**config.mk**
```make
export PLATFORM = asap7
export DESIGN_NAME = reg_dump_ctrl
export DESIGN_NICKNAME = d
export VERILOG_FILES = /design/src/rtl/reg_dump_pkg.sv /design/src/rtl/reg_dump_ctrl.sv
export SDC_FILE = /design/constraint.sdc
export NUM_CORES = 1
export LEC_CHECK = 0
export BUFFER_PORTS_ARGS = -buffer_cell BUFx2_ASAP7_75t_R
export CORE_ASPECT_RATIO = 0.7
export CORE_MARGIN = 1
export CORE_UTILIZATION = 43
export CORNER = WC
export CTS_CLUSTER_DIAMETER = 10
export DETAILED_ROUTE_END_ITERATION = 8
export PLACE_DENSITY = 0.7
export SLEW_MARGIN = 20
export SYNTH_ARGS = -nofsm -noshare
export SYNTH_HDL_FRONTEND = slang
export SYNTH_SLANG_ARGS = --single-unit
```
**constraint.sdc**
```tcl
# times in ps, capacitances in fF
create_clock -name CLK -period 590 [get_ports CLK]
set_input_delay 29.5 -clock CLK [delete_from_list [all_inputs] [get_ports CLK]]
set_output_delay 29.5 -clock CLK [all_outputs]
set_load 1 [all_outputs]
```
**src/rtl/reg_dump_pkg.sv**
```systemverilog
// ============================================================================
// Module   : reg_dump_pkg
// Purpose  : Shared types and default sizing for the register-dump
//            controller: FSM state encoding and the NREGS/AW/DW defaults.
// Macro    : REG_DUMP_CSUM_EN -- adds the CSUM state and a trailing XOR
//            checksum beat after the last register beat.
// Revision : 1.0 - initial release
// ============================================================================
`default_nettype none

package reg_dump_pkg;

  // Default geometry: 32 entries of 32 bits, 5-bit index.
  localparam int NREGS_DEF = 32;
  localparam int AW_DEF    = 5;
  localparam int DW_DEF    = 32;

  // Compile-time view of the checksum option, usable in expressions.
`ifdef REG_DUMP_CSUM_EN
  localparam bit CSUM_EN = 1'b1;
`else
  localparam bit CSUM_EN = 1'b0;
`endif

  // Controller states. CSUM exists only when the checksum beat is built in.
  typedef enum logic [2:0] {
    ST_IDLE = 3'd0,
    ST_READ = 3'd1,
    ST_SEND = 3'd2,
    ST_FIN  = 3'd3
`ifdef REG_DUMP_CSUM_EN
    ,
    ST_CSUM = 3'd4
`endif
  } state_t;

endpackage : reg_dump_pkg

`default_nettype wire

```
**src/rtl/reg_dump_ctrl.sv**
```systemverilog
// ============================================================================
// Module   : reg_dump_ctrl
// Purpose  : Walks an index range of an external register file and streams
//            each entry out as a valid/ready beat (index + data). The range
//            wraps modulo NREGS when LAST_IDX < FIRST_IDX. Each beat takes a
//            READ cycle (drive RR, capture RD) and at least one SEND cycle.
// Macro    : REG_DUMP_CSUM_EN -- when defined, a final beat carrying the XOR
//            of all emitted data follows the register beats (OUT_IDX=0,
//            OUT_LAST=1); register beats then never carry OUT_LAST.
// Ports    :
//   CLK        in   clock, all state changes on rising edge
//   RST        in   asynchronous active-high reset
//   START      in   begin a dump (accepted only in IDLE)
//   ABORT      in   drop the current dump, return to IDLE without DONE
//   FIRST_IDX  in   [AW] first index, sampled with START
//   LAST_IDX   in   [AW] last index, sampled with START
//   RR         out  [AW] register-file read index
//   RD         in   [DW] combinational read data for RR
//   OUT_VALID  out  beat valid
//   OUT_READY  in   consumer accepts the beat
//   OUT_IDX    out  [AW] beat index
//   OUT_DATA   out  [DW] beat data
//   OUT_LAST   out  final beat of the dump
//   BUSY       out  high whenever not IDLE
//   DONE       out  one-cycle pulse after the final beat is accepted
// Revision : 1.0 - initial release
// ============================================================================
`default_nettype none

module reg_dump_ctrl
  import reg_dump_pkg::*;
#(
  parameter int NREGS = NREGS_DEF,
  parameter int AW    = AW_DEF,
  parameter int DW    = DW_DEF
) (
  input  logic          CLK,
  input  logic          RST,
  input  logic          START,
  input  logic          ABORT,
  input  logic [AW-1:0] FIRST_IDX,
  input  logic [AW-1:0] LAST_IDX,
  output logic [AW-1:0] RR,
  input  logic [DW-1:0] RD,
  output logic          OUT_VALID,
  input  logic          OUT_READY,
  output logic [AW-1:0] OUT_IDX,
  output logic [DW-1:0] OUT_DATA,
  output logic          OUT_LAST,
  output logic          BUSY,
  output logic          DONE
);

  // The pointer relies on natural AW-bit wrap to implement "modulo NREGS".
  generate
    if (2**AW != NREGS) begin : g_bad_params
      $error("reg_dump_ctrl: NREGS must equal 2**AW");
    end
  endgenerate

  state_t        r_state;
  state_t        w_next_state;

  logic [AW-1:0] r_ptr;        // index currently being read / sent
  logic [AW-1:0] r_last;       // last index, latched at START
  logic [AW-1:0] r_out_idx;
  logic [DW-1:0] r_out_data;
  logic          r_out_last;

  logic          w_start;      // START accepted this cycle
  logic          w_accept;     // beat handshake that actually takes effect
  logic          w_at_last;    // pointer sits on the final register index

`ifdef REG_DUMP_CSUM_EN
  logic [DW-1:0] r_csum;       // running XOR of accepted register beats
`endif

  assign w_at_last = (r_ptr == r_last);

  // The pointer only moves on entry to READ, so driving RR from it directly
  // gives the required "hold outside READ" behaviour without another flop.
  assign RR       = r_ptr;
  assign OUT_IDX  = r_out_idx;
  assign OUT_DATA = r_out_data;

  // --------------------------------------------------------------------------
  // State register
  // --------------------------------------------------------------------------
  always_ff @(posedge CLK or posedge RST) begin
    if (RST) begin
      r_state <= ST_IDLE;
    end else begin
      r_state <= w_next_state;
    end
  end

  // --------------------------------------------------------------------------
  // Next-state and output decode
  // --------------------------------------------------------------------------
  always_comb begin
    w_next_state = r_state;
    w_start      = 1'b0;
    w_accept     = 1'b0;
    OUT_VALID    = 1'b0;
    BUSY         = 1'b1;
    DONE         = 1'b0;

    case (r_state)
      ST_IDLE: begin
        BUSY = 1'b0;
        if (START) begin
          w_start      = 1'b1;
          w_next_state = ST_READ;
        end
      end

      ST_READ: begin
        w_next_state = ST_SEND;
      end

      ST_SEND: begin
        OUT_VALID = 1'b1;
        if (OUT_READY) begin
          w_accept = 1'b1;
          if (w_at_last) begin
`ifdef REG_DUMP_CSUM_EN
            w_next_state = ST_CSUM;
`else
            w_next_state = ST_FIN;
`endif
          end else begin
            w_next_state = ST_READ;
          end
        end
      end

`ifdef REG_DUMP_CSUM_EN
      ST_CSUM: begin
        OUT_VALID = 1'b1;
        if (OUT_READY) begin
          w_accept     = 1'b1;
          w_next_state = ST_FIN;
        end
      end
`endif

      ST_FIN: begin
        DONE         = 1'b1;
        w_next_state = ST_IDLE;
      end

      default: begin
        w_next_state = ST_IDLE;
      end
    endcase

    // ABORT wins over any handshake seen in the same cycle; in IDLE it is
    // simply ignored.
    if (ABORT && (r_state != ST_IDLE)) begin
      w_next_state = ST_IDLE;
      w_accept     = 1'b0;
    end

    // The last flag register keeps its value after the beat; gating with
    // OUT_VALID keeps OUT_LAST confined to the final beat itself.
    OUT_LAST = r_out_last & OUT_VALID;
  end

  // --------------------------------------------------------------------------
  // Datapath: pointer, captured beat, optional checksum
  // --------------------------------------------------------------------------
  always_ff @(posedge CLK or posedge RST) begin
    if (RST) begin
      r_ptr      <= '0;
      r_last     <= '0;
      r_out_idx  <= '0;
      r_out_data <= '0;
      r_out_last <= 1'b0;
`ifdef REG_DUMP_CSUM_EN
      r_csum     <= '0;
`endif
    end else begin
      if (w_start) begin
        r_ptr  <= FIRST_IDX;
        r_last <= LAST_IDX;
`ifdef REG_DUMP_CSUM_EN
        r_csum <= '0;
`endif
      end

      // Capture the combinational read data together with its index. With
      // the checksum enabled the trailing checksum beat owns OUT_LAST.
      if (r_state == ST_READ) begin
        r_out_idx  <= r_ptr;
        r_out_data <= RD;
        r_out_last <= w_at_last & ~CSUM_EN;
      end

      if (w_accept && (r_state == ST_SEND)) begin
        if (!w_at_last) begin
          r_ptr <= r_ptr + AW'(1);
        end
`ifdef REG_DUMP_CSUM_EN
        r_csum <= r_csum ^ r_out_data;
        // Load the checksum beat directly, folding in the beat just accepted.
        if (w_at_last) begin
          r_out_idx  <= '0;
          r_out_data <= r_csum ^ r_out_data;
          r_out_last <= 1'b1;
        end
`endif
      end
    end
  end

endmodule : reg_dump_ctrl

`default_nettype wire

```
**asap7_excerpts/config.mk**
```make
# From asap7/config.mk (excerpt)
# A value set with ?= is a default, which the design's own settings replace.
export DONT_USE_CELLS          = *x1p*_ASAP7* *xp*_ASAP7*
export DONT_USE_CELLS          += SDF* ICG*
export PLACE_DENSITY ?= 0.60
export MIN_ROUTING_LAYER       ?= M2
export MIN_CLK_ROUTING_LAYER   ?= M4
export MAX_ROUTING_LAYER       ?= M7
```
**asap7_excerpts/tech.lef**
```lef
# From asap7/lef/asap7_tech_1x_201209.lef (excerpt)
LAYER M2
  TYPE ROUTING ;
  DIRECTION HORIZONTAL ;
  WIDTH 0.018 ;
  PITCH 0.045 0.036 ;
END M2
LAYER M3
  TYPE ROUTING ;
  DIRECTION VERTICAL ;
  PITCH 0.036 ;
  WIDTH 0.018 ;
END M3
LAYER M4
  TYPE ROUTING ;
  DIRECTION HORIZONTAL ;
  PITCH 0.048 ;
  WIDTH 0.024 ;
END M4
LAYER M5
  TYPE ROUTING ;
  DIRECTION VERTICAL ;
  PITCH 0.048 ;
  WIDTH 0.024 ;
END M5
LAYER M6
  TYPE ROUTING ;
  DIRECTION HORIZONTAL ;
  PITCH 0.064 ;
  WIDTH 0.032 ;
END M6
LAYER M7
  TYPE ROUTING ;
  DIRECTION VERTICAL ;
  PITCH 0.064 ;
  WIDTH 0.032 ;
  TYPE ROUTING ;
  DIRECTION VERTICAL ;
END M7
# From asap7/lef/asap7sc7p5t_28_R_1x_220121a.lef (excerpt)
SITE asap7sc7p5t
  CLASS CORE ;
  SIZE 0.054 BY 0.270 ;
END asap7sc7p5t
```
**asap7_excerpts/setRC.tcl**
```tcl
# From asap7/setRC.tcl (excerpt)
# kohm/um and fF/um, for estimates until the routed wires are extracted.
set_layer_rc -layer M2 -resistance 4.62311E-02 -capacitance 1.84542E-01
set_layer_rc -layer M3 -resistance 3.63251E-02 -capacitance 1.53955E-01
set_layer_rc -layer M4 -resistance 2.03083E-02 -capacitance 1.89434E-01
set_layer_rc -layer M5 -resistance 1.93005E-02 -capacitance 1.71593E-01
set_layer_rc -layer M6 -resistance 1.18619E-02 -capacitance 1.76146E-01
set_layer_rc -layer M7 -resistance 1.25311E-02 -capacitance 1.47030E-01
set_wire_rc -signal -resistance 3.23151E-02 -capacitance 1.73323E-01
set_wire_rc -clock -resistance 5.13971E-02 -capacitance 1.44549E-01
```
**asap7_excerpts/cells.lib**
```liberty
/* Excerpt of the cell library that the flow read, with its values unchanged. Cells: for some kinds
   of gate, the type with the most instances after synthesis (run 1). Some cells of the worst setup
   path after synthesis (run 1) are included. Some of that path's arcs have their delay table, in
   full. Of an arc's conditions, only those that set its delay on the path are kept. All files have
   the units and conditions of the first. Other cells, attributes and tables are omitted. */
/* asap7/lib/NLDM/asap7sc7p5t_INVBUF_RVT_SS_nldm_220122.lib.gz */
library (asap7sc7p5t_INVBUF_RVT_SS_nldm_211120) {
  delay_model : table_lookup;
  capacitive_load_unit (1,ff);
  leakage_power_unit : "1pW";
  time_unit : "1ps";
  voltage_unit : "1V";
  nom_temperature : 100;
  nom_voltage : 0.63;
  operating_conditions (PVT_0P63V_100C) {
    process : 1;
    temperature : 100;
    voltage : 0.63;
  }
  cell (INVx1_ASAP7_75t_R) {
    area : 0.04374;
    leakage_power () {
      value : 707.158;
    }
    pin (Y) {
      direction : output;
      function : "!A";
    }
    pin (A) {
      direction : input;
      capacitance : 0.578766;
    }
  }
}
/* asap7/lib/NLDM/asap7sc7p5t_OA_RVT_SS_nldm_211120.lib.gz */
library (asap7sc7p5t_OA_RVT_SS_nldm_211120) {
  lu_table_template (delay_template_7x7_x1) {
    variable_1 : input_net_transition;
    variable_2 : total_output_net_capacitance;
  }
  cell (OA21x2_ASAP7_75t_R) {
    area : 0.10206;
    leakage_power () {
      value : 2495.68;
    }
    pin (Y) {
      direction : output;
      function : "(A1 * B) + (A2 * B)";
    }
    pin (A1) {
      direction : input;
      capacitance : 0.513005;
    }
    pin (A2) {
      direction : input;
      capacitance : 0.542924;
    }
    pin (B) {
      direction : input;
      capacitance : 0.531608;
    }
  }
  cell (OA22x2_ASAP7_75t_R) {
    area : 0.1458;
    pin (Y) {
      direction : output;
      function : "(A1 * B1) + (A1 * B2) + (A2 * B1) + (A2 * B2)";
      timing () {
        related_pin : "B2";
        timing_sense : positive_unate;
        timing_type : combinational;
        when : "(A1 * !A2 * !B1)";
        cell_fall (delay_template_7x7_x1) {
          index_1 ("5, 10, 20, 40, 80, 160, 320");
          index_2 ("1.44, 2.88, 5.76, 11.52, 23.04, 46.08, 92.16");
          values ( \
            "39.5447, 45.1788, 54.2457, 69.7489, 98.4056, 154.472, 266.057", \
            "40.8698, 46.5044, 55.5715, 71.0617, 99.7348, 155.799, 267.391", \
            "43.7361, 49.3645, 58.4495, 73.9437, 102.62, 158.677, 270.262", \
            "50.3226, 55.7934, 64.8847, 80.392, 109.175, 165.122, 276.716", \
            "61.493, 67.2732, 76.4221, 92.0613, 120.766, 176.845, 288.433", \
            "77.122, 83.2988, 92.8243, 108.933, 137.984, 194.13, 305.608", \
            "98.1357, 104.947, 115.264, 131.803, 161.098, 217.385, 329.131" \
          );
        }
      }
    }
    pin (A1) {
      direction : input;
      capacitance : 0.505509;
    }
    pin (A2) {
      direction : input;
      capacitance : 0.543659;
    }
    pin (B1) {
      direction : input;
      capacitance : 0.46075;
    }
    pin (B2) {
      direction : input;
      capacitance : 0.51334;
    }
  }
}
/* asap7/lib/NLDM/asap7sc7p5t_SEQ_RVT_SS_nldm_220123.lib */
library (asap7sc7p5t_SEQ_RVT_SS_nldm_220123) {
  cell (DFFASRHQNx1_ASAP7_75t_R) {
    area : 0.37908;
    leakage_power () {
      value : 4004.39;
    }
    pin (QN) {
      direction : output;
      function : "IQN";
    }
    pin (CLK) {
      direction : input;
      capacitance : 0.433982;
    }
    pin (D) {
      direction : input;
      capacitance : 0.527811;
    }
    pin (RESETN) {
      direction : input;
      capacitance : 0.704025;
    }
    pin (SETN) {
      direction : input;
      capacitance : 1.02641;
    }
    ff (IQN,IQNN) {
      clear : "!SETN";
      clocked_on : "CLK";
      next_state : "!D";
      preset : "!RESETN";
    }
  }
}
/* asap7/lib/NLDM/asap7sc7p5t_SIMPLE_RVT_SS_nldm_211120.lib.gz */
library (asap7sc7p5t_SIMPLE_RVT_SS_nldm_211120) {
  lu_table_template (delay_template_7x7_x1) {
    variable_1 : input_net_transition;
    variable_2 : total_output_net_capacitance;
  }
  cell (OR4x2_ASAP7_75t_R) {
    area : 0.11664;
    pin (Y) {
      direction : output;
      function : "(A) + (B) + (C) + (D)";
      timing () {
        related_pin : "B";
        timing_sense : positive_unate;
        timing_type : combinational;
        cell_fall (delay_template_7x7_x1) {
          index_1 ("5, 10, 20, 40, 80, 160, 320");
          index_2 ("1.44, 2.88, 5.76, 11.52, 23.04, 46.08, 92.16");
          values ( \
            "67.2584, 74.5962, 85.9827, 104.242, 135.424, 192.755, 304.814", \
            "68.2068, 75.5472, 86.959, 105.274, 136.383, 193.705, 305.802", \
            "70.0432, 77.3564, 88.7897, 107.104, 138.215, 195.582, 307.634", \
            "73.9516, 81.2867, 92.6951, 111, 142.176, 199.516, 311.579", \
            "82.4873, 89.7915, 101.132, 119.363, 150.517, 207.85, 319.914", \
            "96.2331, 103.833, 115.75, 134.388, 165.949, 223.393, 335.479", \
            "118.557, 126.657, 138.937, 158.308, 190.263, 248.538, 360.946" \
          );
        }
      }
    }
    pin (A) {
      direction : input;
      capacitance : 0.552405;
    }
    pin (B) {
      direction : input;
      capacitance : 0.507768;
    }
    pin (C) {
      direction : input;
      capacitance : 0.505396;
    }
    pin (D) {
      direction : input;
      capacitance : 0.523285;
    }
  }
}
```
**Use of the excerpt's cells after synthesis (run 1)**

Instances and area:

| cell | number | total area (µm²) |
|---|---|---|
| DFFASRHQNx1 | 50 | 18.954 |
| INVx1 | 49 | 2.143 |
| OA21x2 | 44 | 4.491 |
| OA22x2 | 1 | 0.146 |
| OR4x2 | 1 | 0.117 |
| other types (25) | 116 | 10.964 |
| all cells | 261 | 36.814 |

**Worst setup path after synthesis (run 1), arc by arc**

No wires, ideal clock.

- Kind: flip-flop to flip-flop
- Launch clock arrival: 0.0 ps

Arcs:

| cell | arc | transitions | input slew (ps) | load (fF) | arc delay (ps) |
|---|---|---|---|---|---|
| DFFASRHQNx1 | CLK to QN | rise to rise | 0.0 | 5.47 | 115.2 |
| INVx3 | A to Y | rise to fall | 96.9 | 2.47 | 26.3 |
| OR4x2 | B to Y | fall to fall | 29.2 | 4.47 | 85.5 |
| OR3x1 | C to Y | fall to fall | 44.2 | 0.51 | 49.0 |
| OA22x2 | B2 to Y | fall to fall | 17.0 | 0.37 | 38.7 |
| OA211x2 | C to Y | fall to fall | 13.5 | 1.12 | 56.7 |
| BUFx6f | A to Y | fall to fall | 22.9 | 0.52 | 27.0 |

- Arrival: 398.3 ps
- Required time: 579.4 ps
- Path slack: 181.1 ps

==> impl_metrics.json, run 1 <==
{
  "synth_top_area_cell": "DFFASRHQNx1",
  "core_sq_um": 83.3,
  "path_class": "reg -> reg",
  "worst_setup_path_end_kind": "flop",
  "synth_top_flop_cell": "DFFASRHQNx1",
  "synth_area_leaders": "DFFASRHQNx1, OA21x2, AO21x1, INVx1, BUFx2",
  "wl_m4_um": 101,
  "setup_violations": 0,
  "dieHeight_um": 9.74,
  "drive_above_1_share": 0.523,
  "drt_first_pass_iters": 2,
  "fin_area_sq_um": 53.2,
  "setup_slack_ps": 134,
  "tightest_slew_ps": 144,
  "via_count": 3156,
  "worst_path_largest_cell_delay_ps": 134,
  "rsz0062_at_grt": "no",
  "cp_data_arrival_time_ps": 513,
  "grt_first_pass_wirelength_mm": 1.36,
  "clk_pin_slew_worst_paths_ps": 43,
  "relSlewSlack": 0.549,
  "antenna_cells": 0,
  "min_path_type": "in -> reg",
  "synth_top_cell_area_share": 0.515,
  "syn_area_per_cell_sq_um": 0.141,
  "crit_fanout": 22,
  "ys_ff_latch": 50,
  "place_ws_ps": 142,
  "grt_overflow": 0,
  "cp_slowest_cell": "DFFASRHQNx1",
  "ios": 93,
  "cts.sinks": 50,
  "dpl_cell_area_sq_um": 46.5,
  "irDropWorstVdd_mv": 3.19,
  "wirelength_um": 842,
  "yosysWarnings": 1,
  "synthArstFlopShare": 1.00,
  "syn_area_sq_um": 36.8,
  "initialDrtViolationCount": 32,
  "cts_max_level": 2,
  "cts_root_buffer": "BUFx4",
  "finClkSkew_ps": 6.10,
  "clockBufferDepth": 2,
  "gp_congestion": 0.517,
  "area_growth_syn_to_layout_pct": 44.4,
  "worstPathRequired_ps": 647,
  "leakage_nw": 502,
  "grtUsageTotal": 0.0821,
  "drv_slew": 0,
  "grt_max_degree": 23,
  "rows": 28,
  "m3WireLength_um": 385,
  "drt-vias-per-instance": 5.91,
  "fin_nets": 524,
  "portBuffers": 92,
  "start_util": 0.442,
  "finalSetupTns_ps": 0,
  "cap_violations": 0,
  "cts_buffers": 5,
  "cts_tree": "built",
  "start_kind": "flop",
  "yosysSeqAreaShare": 0.515,
  "min_period_ps": 456,
  "hpwl_um": 622,
  "first_global_vias": 3006,
  "report.final.hold_viol_count": 0,
  "drc_errors": 0,
  "die-area_sq_um": 127,
  "drtAntennaViolNets": 0,
  "wl_per_cell_um": 1.58,
  "drt-m2-wl_um": 305,
  "fin_crit_sh": 0.772,
  "yosysUniqueCellTypes": 30,
  "path_cells": "INVx3 -> NAND2x1 -> BUFx2 -> OA21x2",
  "clkLatencyLatePin_ps": 84,
  "synthCells": 261,
  "die_x_um": 13.1,
  "power.density_mw_per_mm2": 5980,
  "fmax_mhz": 2190,
  "outcome": "finished clean"
}
==> sequential cells by signal, summed over array words and instances (netlist names) <==
register	flops
r_out_last	1
OUT_DATA	32
RR	5
OUT_IDX	5
r_state	2
r_last	5
==> synthesized netlist by cell type (all sizes together), types with 2 or more instances <==
| library cell | n |
|---|---|
| OR3 | 5 |
| AND2 | 6 |
| NAND2 | 11 |
| INV | 52 |
| OR4 | 3 |
| AND4 | 3 |
| AO221 | 3 |
| BUF | 19 |
| NOR2 | 7 |
| AND3 | 2 |
| OA21 | 44 |
| OA211 | 3 |
| AO21 | 41 |
| DFFASRHQN | 50 |
| AOI221 | 2 |
==> per-layer routing <==
layer | vias to the layer above | GRT usage | share of wire
M1 | 1229 | - | -
M2 | 1682 | 0.186 | 0.36
M3 | 192 | 0.153 | 0.46
M4 | 53 | 0.0329 | 0.12
M5 | 0 | 0.0332 | 0.059
M6 | 0 | 0 | 0
M7 | - | 0 | 0
==> timing repair <==
| action | CTS | global route |
|---|---|---|
| hold buffers | 77 | 2 |
| endpoints found under the hold margin | 55 | 2 |
| setup buffers | 0 | 0 |
| gates resized for setup | 0 | 0 |
==> kinds of logic after synthesis <==
logic type	count (synthesis)	share of synthesized area
xor gates and xnor gates	2	0.00871
buffers and inverters	71	0.107
other	1	0.00119
AOI/OAI and AO/OA	99	0.276
DFF	50	0.515
and+or+nand+nor	38	0.0931
==> where the power goes <==
| part | total [mW] | switching [mW] | internal (mW) |
|---|---|---|---|
| registers | 0.128 | 0.0138 | 0.114 |
| clock network | 0.0449 | 0.0265 | 0.0183 |
| logic | 0.145 | 0.0642 | 0.0804 |
| total | 0.318 | 0.105 | 0.213 |
==> path summary, 6_finish.rpt <==
path / startpoint / to / slack (ps) / cells after the start
max: r_state[0] / OUT_DATA[0] / 134 / 4
min: RD[0] / OUT_DATA[0] / 4 / 3
max reg2reg: r_state[0] / OUT_DATA[0] / 134 / 4
min reg2reg: r_last[4] / r_last[4] / 105 / 2
max in group asynchronous: RST / r_last[1] / 382 / 7
min in group asynchronous: RST / OUT_DATA[5] / 11 / 4
==> metrics by stage <==
stage / hold slack (ps) / cells / util / total power, mW
2_1_floorplan: 39.2 / 310 / - / 0.231
3_3_place_gp: 68.1 / 445 / 0.554 / 0.267
3_5_place_dp: 61.5 / 447 / 0.559 / 0.269
4_1_cts: 0.173 / 532 / 0.637 / 0.319
5_1_grt: 1.51 / 534 / 0.638 / 0.330
6_report: 4.08 / 534 / 0.638 / 0.318
==> placed cells by master, fill, tap and decap left out, types with 6 or more instances in the layout <==
| master | synthesis | routed |
|---|---|---|
| AND2x2 | 6 | 6 |
| AO21x1 | 41 | 41 |
| BUFx2 | 14 | 177 |
| DFFASRHQNx1 | 50 | 50 |
| INVx1 | 49 | 48 |
| NAND2x1 | 11 | 11 |
| NOR2x1 | 7 | 7 |
| OA21x2 | 44 | 44 |
| TIEHIx1 | 1 | 50 |
==> cell type report <==
class                   instances  area, sq um
tie cells                      50         2.19
flip-flops and latches         50         19.0
well taps                      56         1.63
inverters                      52         2.36
multi-input cells             139         13.9
fillers                       461         30.1
clock buffers                   6        0.685
clock inverters                 2        0.204
repair buffers                179         13.3
==> critical path, delay by kind of cell, from the launching register on <==
family	cells	cell delay, ps
compound gates	1	53
buf+inv	2	157
flops	1	134
simple gates	1	80
Note: power is estimated with default switching activity, not from simulation.
==> inputs of run 2 (changes only) <==
--- a/config.mk
+++ b/config.mk
@@ -12,7 +12,7 @@
 export CORNER = WC
 export CTS_CLUSTER_DIAMETER = 10
 export DETAILED_ROUTE_END_ITERATION = 8
-export PLACE_DENSITY = 0.7
+export PLACE_DENSITY = 0.73
 export SLEW_MARGIN = 20
 export SYNTH_ARGS = -nofsm -noshare
 export SYNTH_HDL_FRONTEND = slang
==> constraint.sdc (replaced) <==
# times in ps, capacitances in fF
create_clock -name CLK -period 415 [get_ports CLK]
set_input_delay 20.75 -clock CLK [delete_from_list [all_inputs] [get_ports CLK]]
set_output_delay 20.75 -clock CLK [all_outputs]
set_load 1 [all_outputs]
==> run 2 against run 1 <==
  * Total power grew 43%
  * Non-clock buffer count grew 9
  * Highest routed layer unchanged
  * Clock-buffer cell count shrank 1
  * Critical endpoint is now RR[0]
  * Largest cell class unchanged
==> impl_metrics.json, run 2 (same netlist as run 1, synthesis figures left out) <==
{
  "cts_setup_buffers": 0,
  "grtUsageTotal": 0.0858,
  "portBuffers": 92,
  "dieHeight_um": 9.74,
  "first_global_vias": 3196,
  "crit_fanout": 6,
  "irDropWorstVdd_mv": 4.66,
  "report.final.hold_viol_count": 0,
  "drt_first_pass_iters": 4,
  "cts_root_buffer": "BUFx4",
  "rsz0062_at_grt": "no",
  "cp_slowest_cell": "DFFASRHQNx1",
  "worst_path_largest_cell_delay_ps": 114,
  "final_common_cell": "BUFx2",
  "core_sq_um": 83.3,
  "clockBufferDepth": 2,
  "min-delay-start": "FIRST_IDX[3]",
  "fin_crit_sh": 0.970,
  "path_class": "reg -> reg",
  "hpwl_um": 604,
  "die_x_um": 13.1,
  "worstReg2RegStart": "r_last[2]",
  "area_growth_syn_to_layout_pct": 45.9,
  "fin_nets": 533,
  "postLayoutCoreUtil": 0.645,
  "grt_max_degree": 40,
  "power.density_mw_per_mm2": 8490,
  "setup_violations": 0,
  "grt_first_pass_wirelength_mm": 1.44,
  "antenna_cells": 0,
  "initialDrtViolationCount": 103,
  "cts_buffers": 5,
  "fin_hold_ws_ps": 8.62,
  "leakage_nw": 511,
  "clk_pin_slew_worst_paths_ps": 46,
  "cap_violations": 0,
  "fmax_mhz": 2480,
  "startpoint": "r_last[2]",
  "via_count": 3265,
  "die-area_sq_um": 127,
  "worst_setup_path_end_kind": "flop",
  "min_path_type": "in -> reg",
  "worstPathRequired_ps": 473,
  "layout_common_cells": "BUFx2, DFFASRHQNx1, TIEHIx1, INVx1, OA21x2",
  "gp_congestion": 0.526,
  "path_cells": "AND2x2 -> OA222x2 -> AND3x1 -> BUFx2 -> OA211x2 -> AOI211x1",
  "wl_per_cell_um": 1.61,
  "ios": 93,
  "cts_tree": "built",
  "outcome": "finished clean",
  "tightest_slew_ps": 154,
  "drive_above_1_share": 0.532,
  "drtAntennaViolNets": 0,
  "finClkSkew_ps": 6.62,
  "cts_resized": 0,
  "rows": 28,
  "drv_slew": 0,
  "grt_overflow": 0,
  "cp_data_arrival_time_ps": 461,
  "wirelength_um": 876,
  "cts.sinks": 50,
  "drc_errors": 0,
  "start_util": 0.442,
  "relSlewSlack": 0.518,
  "min_period_ps": 403,
  "drt-vias-per-instance": 6.01,
  "clkLatencyLatePin_ps": 86,
  "finalSetupTns_ps": 0,
  "cts_max_level": 2,
  "start_kind": "flop",
  "largest_register_ffs": 32
}
run 2: area by class of cell:
class                           instances  area (sq um)
Fill cell                             448          29.6
Sequential cell                        50          19.0
Multi-Input combinational cell        139          13.9
Timing Repair Buffer                  188          13.9
Inverter                               52          2.36
Tie cell                               50          2.19
Tap cell                               56          1.63
Clock buffer                            5         0.510
Clock inverter                          3         0.306
run 2: timing repair:
item | 4_1_cts | 5_1_grt
endpoints found under the hold margin | 62 | 0
hold buffers | 81 | 0
setup endpoints to repair | 0 | 0
run 2: power breakdown:
group / switching [mW] / internal [mW] / total (mW) / leakage [nW]
clock network: 0.0399 / 0.0210 / 0.0609 / 13.6
logic: 0.0972 / 0.119 / 0.217 / 366
registers: 0.0159 / 0.162 / 0.178 / 132
run 2: per-layer routing:
| layer | vias up | part of all wire | wire length [um] | GRT usage |
|---|---|---|---|---|
| M1 | 1247 | - | - | - |
| M3 | 216 | 0.48 | 418 | 0.167 |
| M4 | 50 | 0.12 | 103 | 0.0349 |
| M2 | 1752 | 0.36 | 316 | 0.190 |
| M5 | 0 | 0.042 | 37 | 0.0290 |
| M7 | - | 0 | 0 | 0 |
| M6 | 0 | 0 | 0 | 0 |
run 2: worst paths after layout:
path,endpoint,slack (ps),depth (start not counted)
max in group asynchronous,r_last[2],254,5
worst min register to register,r_out_last,107,2
worst max-delay path,RR[0],12,6
worst min-delay path,RR[3],9,5
worst max register to register,RR[0],12,6
min in group asynchronous,OUT_DATA[19],13,4
run 2: per-stage QoR:
| step | setup slack, ps | area, sq um | instances | power [mW] |
|---|---|---|---|---|
| floorplan | 6.11 | 39.0 | 310 | 0.328 |
| global placement | 23.4 | 47.0 | 454 | 0.387 |
| detailed placement | 18.1 | 47.0 | 454 | 0.389 |
| CTS | 15.3 | 53.7 | 543 | 0.457 |
| global route | 4.89 | 53.7 | 543 | 0.473 |
| finish | 12.3 | 53.7 | 543 | 0.456 |
run 2: worst max-delay path, delay by kind of cell (launching register included):
family,cells,cell delay [ps]
AO/OA/AOI/OAI,3,121
buffers and inverters,1,50
flip-flops,1,114
AND/OR/NAND/NOR,2,90
==> inputs of run 3 (changes only) <==
--- a/config.mk
+++ b/config.mk
@@ -8,11 +8,10 @@
 export BUFFER_PORTS_ARGS = -buffer_cell BUFx2_ASAP7_75t_R
 export CORE_ASPECT_RATIO = 0.7
 export CORE_MARGIN = 1
-export CORE_UTILIZATION = 43
+export CORE_UTILIZATION = 30
 export CORNER = WC
 export CTS_CLUSTER_DIAMETER = 10
 export DETAILED_ROUTE_END_ITERATION = 8
-export PLACE_DENSITY = 0.73
 export SLEW_MARGIN = 20
 export SYNTH_ARGS = -nofsm -noshare
 export SYNTH_HDL_FRONTEND = slang
==> run 3 against run 2 <==
  * Sequential cell count unchanged
  * First-iteration DRC count decreased by 22%
  * Sequential share of layout area decreased by 0.57 points
  * Critical endpoint is now OUT_DATA[4]
  * Critical path type unchanged
  * Global-route usage decreased by 2.0 points
  * Clock-buffer cell count increased by 1
  * Final cell count increased by 2.9%
==> impl_metrics.json, run 3 (same netlist as run 1, synthesis figures left out) <==
{
  "finClkSkew_ps": 4.91,
  "drive_above_1_share": 0.538,
  "min_path_type": "in -> async",
  "relSlewSlack": 0.305,
  "cts.sinks": 50,
  "path_class": "reg -> reg",
  "die-area_sq_um": 172,
  "leakage_nw": 521,
  "initialDrtViolationCount": 80,
  "power_frac_comb": 0.482,
  "min_period_ps": 389,
  "antenna_cells": 0,
  "ios": 93,
  "core_sq_um": 121,
  "power.density_mw_per_mm2": 8320,
  "layout_common_cells": "BUFx2, DFFASRHQNx1, TIEHIx1, INVx1, OA21x2",
  "finalSetupTns_ps": 0,
  "cp_data_arrival_time_ps": 446,
  "tightest_slew_ps": 222,
  "rows": 34,
  "grt_overflow": 0,
  "fmax_mhz": 2570,
  "first_global_vias": 3088,
  "start_util": 0.304,
  "start_kind": "flop",
  "wl_m4_um": 89,
  "setup_violations": 0,
  "via_count": 3225,
  "wirelength_um": 906,
  "cts_tree": "built",
  "cts_buffers": 5,
  "fin_nets": 537,
  "finalNonFillerCells": 559,
  "final_common_cell": "BUFx2",
  "irDropWorstVdd_mv": 2.07,
  "multi_input_area_sq_um": 13.9,
  "clockPowerShare": 0.124,
  "dieHeight_um": 11.3,
  "crit_fanout": 38,
  "clkLatencyLatePin_ps": 84,
  "m3WireLength_um": 419,
  "grtUsageTotal": 0.0660,
  "hpwl_um": 627,
  "portBuffers": 92,
  "grt_first_pass_wirelength_mm": 1.44,
  "drc_errors": 0,
  "wl_per_cell_um": 1.62,
  "drt-m2-wl_um": 351,
  "cts_max_level": 2,
  "dp_cells": 468,
  "clockBufferDepth": 2,
  "drtAntennaViolNets": 0,
  "largest_register_ffs": 32,
  "netSwitchingPower_uw": 150,
  "fill_cells": 657,
  "report.final.hold_viol_count": 0,
  "postLayoutCoreUtil": 0.452,
  "fin_crit_sh": 0.936,
  "cts_root_buffer": "BUFx4",
  "area_growth_syn_to_layout_pct": 48.4,
  "p_seq_frac": 0.394,
  "setup_slack_ps": 26.4,
  "drv_slew": 0,
  "cts_setup_buffers": 0,
  "die_x_um": 15.2,
  "drt-vias-per-instance": 5.77,
  "register_area_sq_um": 19.0,
  "rsz0062_at_grt": "no",
  "worst_setup_path_end_kind": "flop",
  "clk_pin_slew_worst_paths_ps": 42,
  "grt_max_degree": 51,
  "gp_congestion": 0.564,
  "worstPathRequired_ps": 473,
  "drt_first_pass_iters": 3,
  "outcome": "finished clean",
  "cap_violations": 0,
  "place_ws_ps": 12.4,
  "intPower_uw": 303,
  "p_sw_frac": 0.331
}
-- run 3: changes by cell type in the layout (fill, tap and decap cells not counted) --
cell     previous run  this run
BUFx16f             0         1
INVx3               2         3
AND3x2              0         1
BUFx2             184       188
INVx6               1         0
AND3x1              2         1
INVx5               1         0
BUFx12f             0         1
BUFx6f              1         0
BUFx3               1         3
BUFx5               2         0
-- run 3: critical path, cell delays in order (launching register included) --
cell         delay, ps
DFFASRHQNx1        120
INVx3               23
BUFx2              115
AO21x1              59
OA21x2              34
-- run 3: repair_timing --
| item | 4_1_cts | 5_1_grt |
|---|---|---|
| gates resized for setup | 0 | 1 |
| endpoints found under the setup margin | 0 | 2 |
| hold buffers | 79 | 2 |
| hold endpoints to repair | 41 | 27 |
-- run 3: area by class of cell --
type                            instances  share of cell area
Clock inverter                          2             0.00294
Tap cell                               68              0.0363
Sequential cell                        50               0.347
Timing Repair Buffer                  192               0.265
Inverter                               52              0.0432
Multi-Input combinational cell        139               0.255
Tie cell                               50              0.0400
Clock buffer                            6              0.0107
-- run 3: worst paths after layout --
path / startpoint / end / slack, ps / depth (start not counted)
max: r_state[0] / OUT_DATA[4] / 26 / 4
min: RST / OUT_DATA[1] / 9 / 5
max reg2reg: r_state[0] / OUT_DATA[4] / 26 / 4
min reg2reg: r_last[4] / r_last[4] / 107 / 2
max in group asynchronous: RST / r_last[2] / 296 / 7
min in group CLK: FIRST_IDX[3] / RR[3] / 10 / 5
-- run 3: power groups by stage --
| stage | clock network (mW) | logic (mW) | registers, mW |
|---|---|---|---|
| after floorplan | 0 | 0.147 | 0.182 |
| after global placement | 0 | 0.207 | 0.182 |
| after detailed placement | 0 | 0.207 | 0.182 |
| after CTS | 0.0581 | 0.218 | 0.179 |
| after global routing | 0.0613 | 0.231 | 0.181 |
| final | 0.0565 | 0.219 | 0.179 |
-- run 3: per-layer routing --
metal,vias to the layer above,track usage,share of wire
M1,1255,-,-
M2,1724,0.149,0.39
M3,192,0.125,0.46
M4,54,0.0239,0.098
M5,0,0.0260,0.051
M6,0,0,0
M7,-,0,0
-- run 3: through the flow --
step / total power, mW / hold slack (ps) / area [sq um]
after detailed placement: 0.390 / 61.3 / 47.4
after floorplan: 0.328 / 30.4 / 39.0
final: 0.454 / 8.53 / 54.6
after global routing: 0.473 / 5.43 / 54.6
after global placement: 0.389 / 61.0 / 47.4
after CTS: 0.455 / 6.18 / 53.9
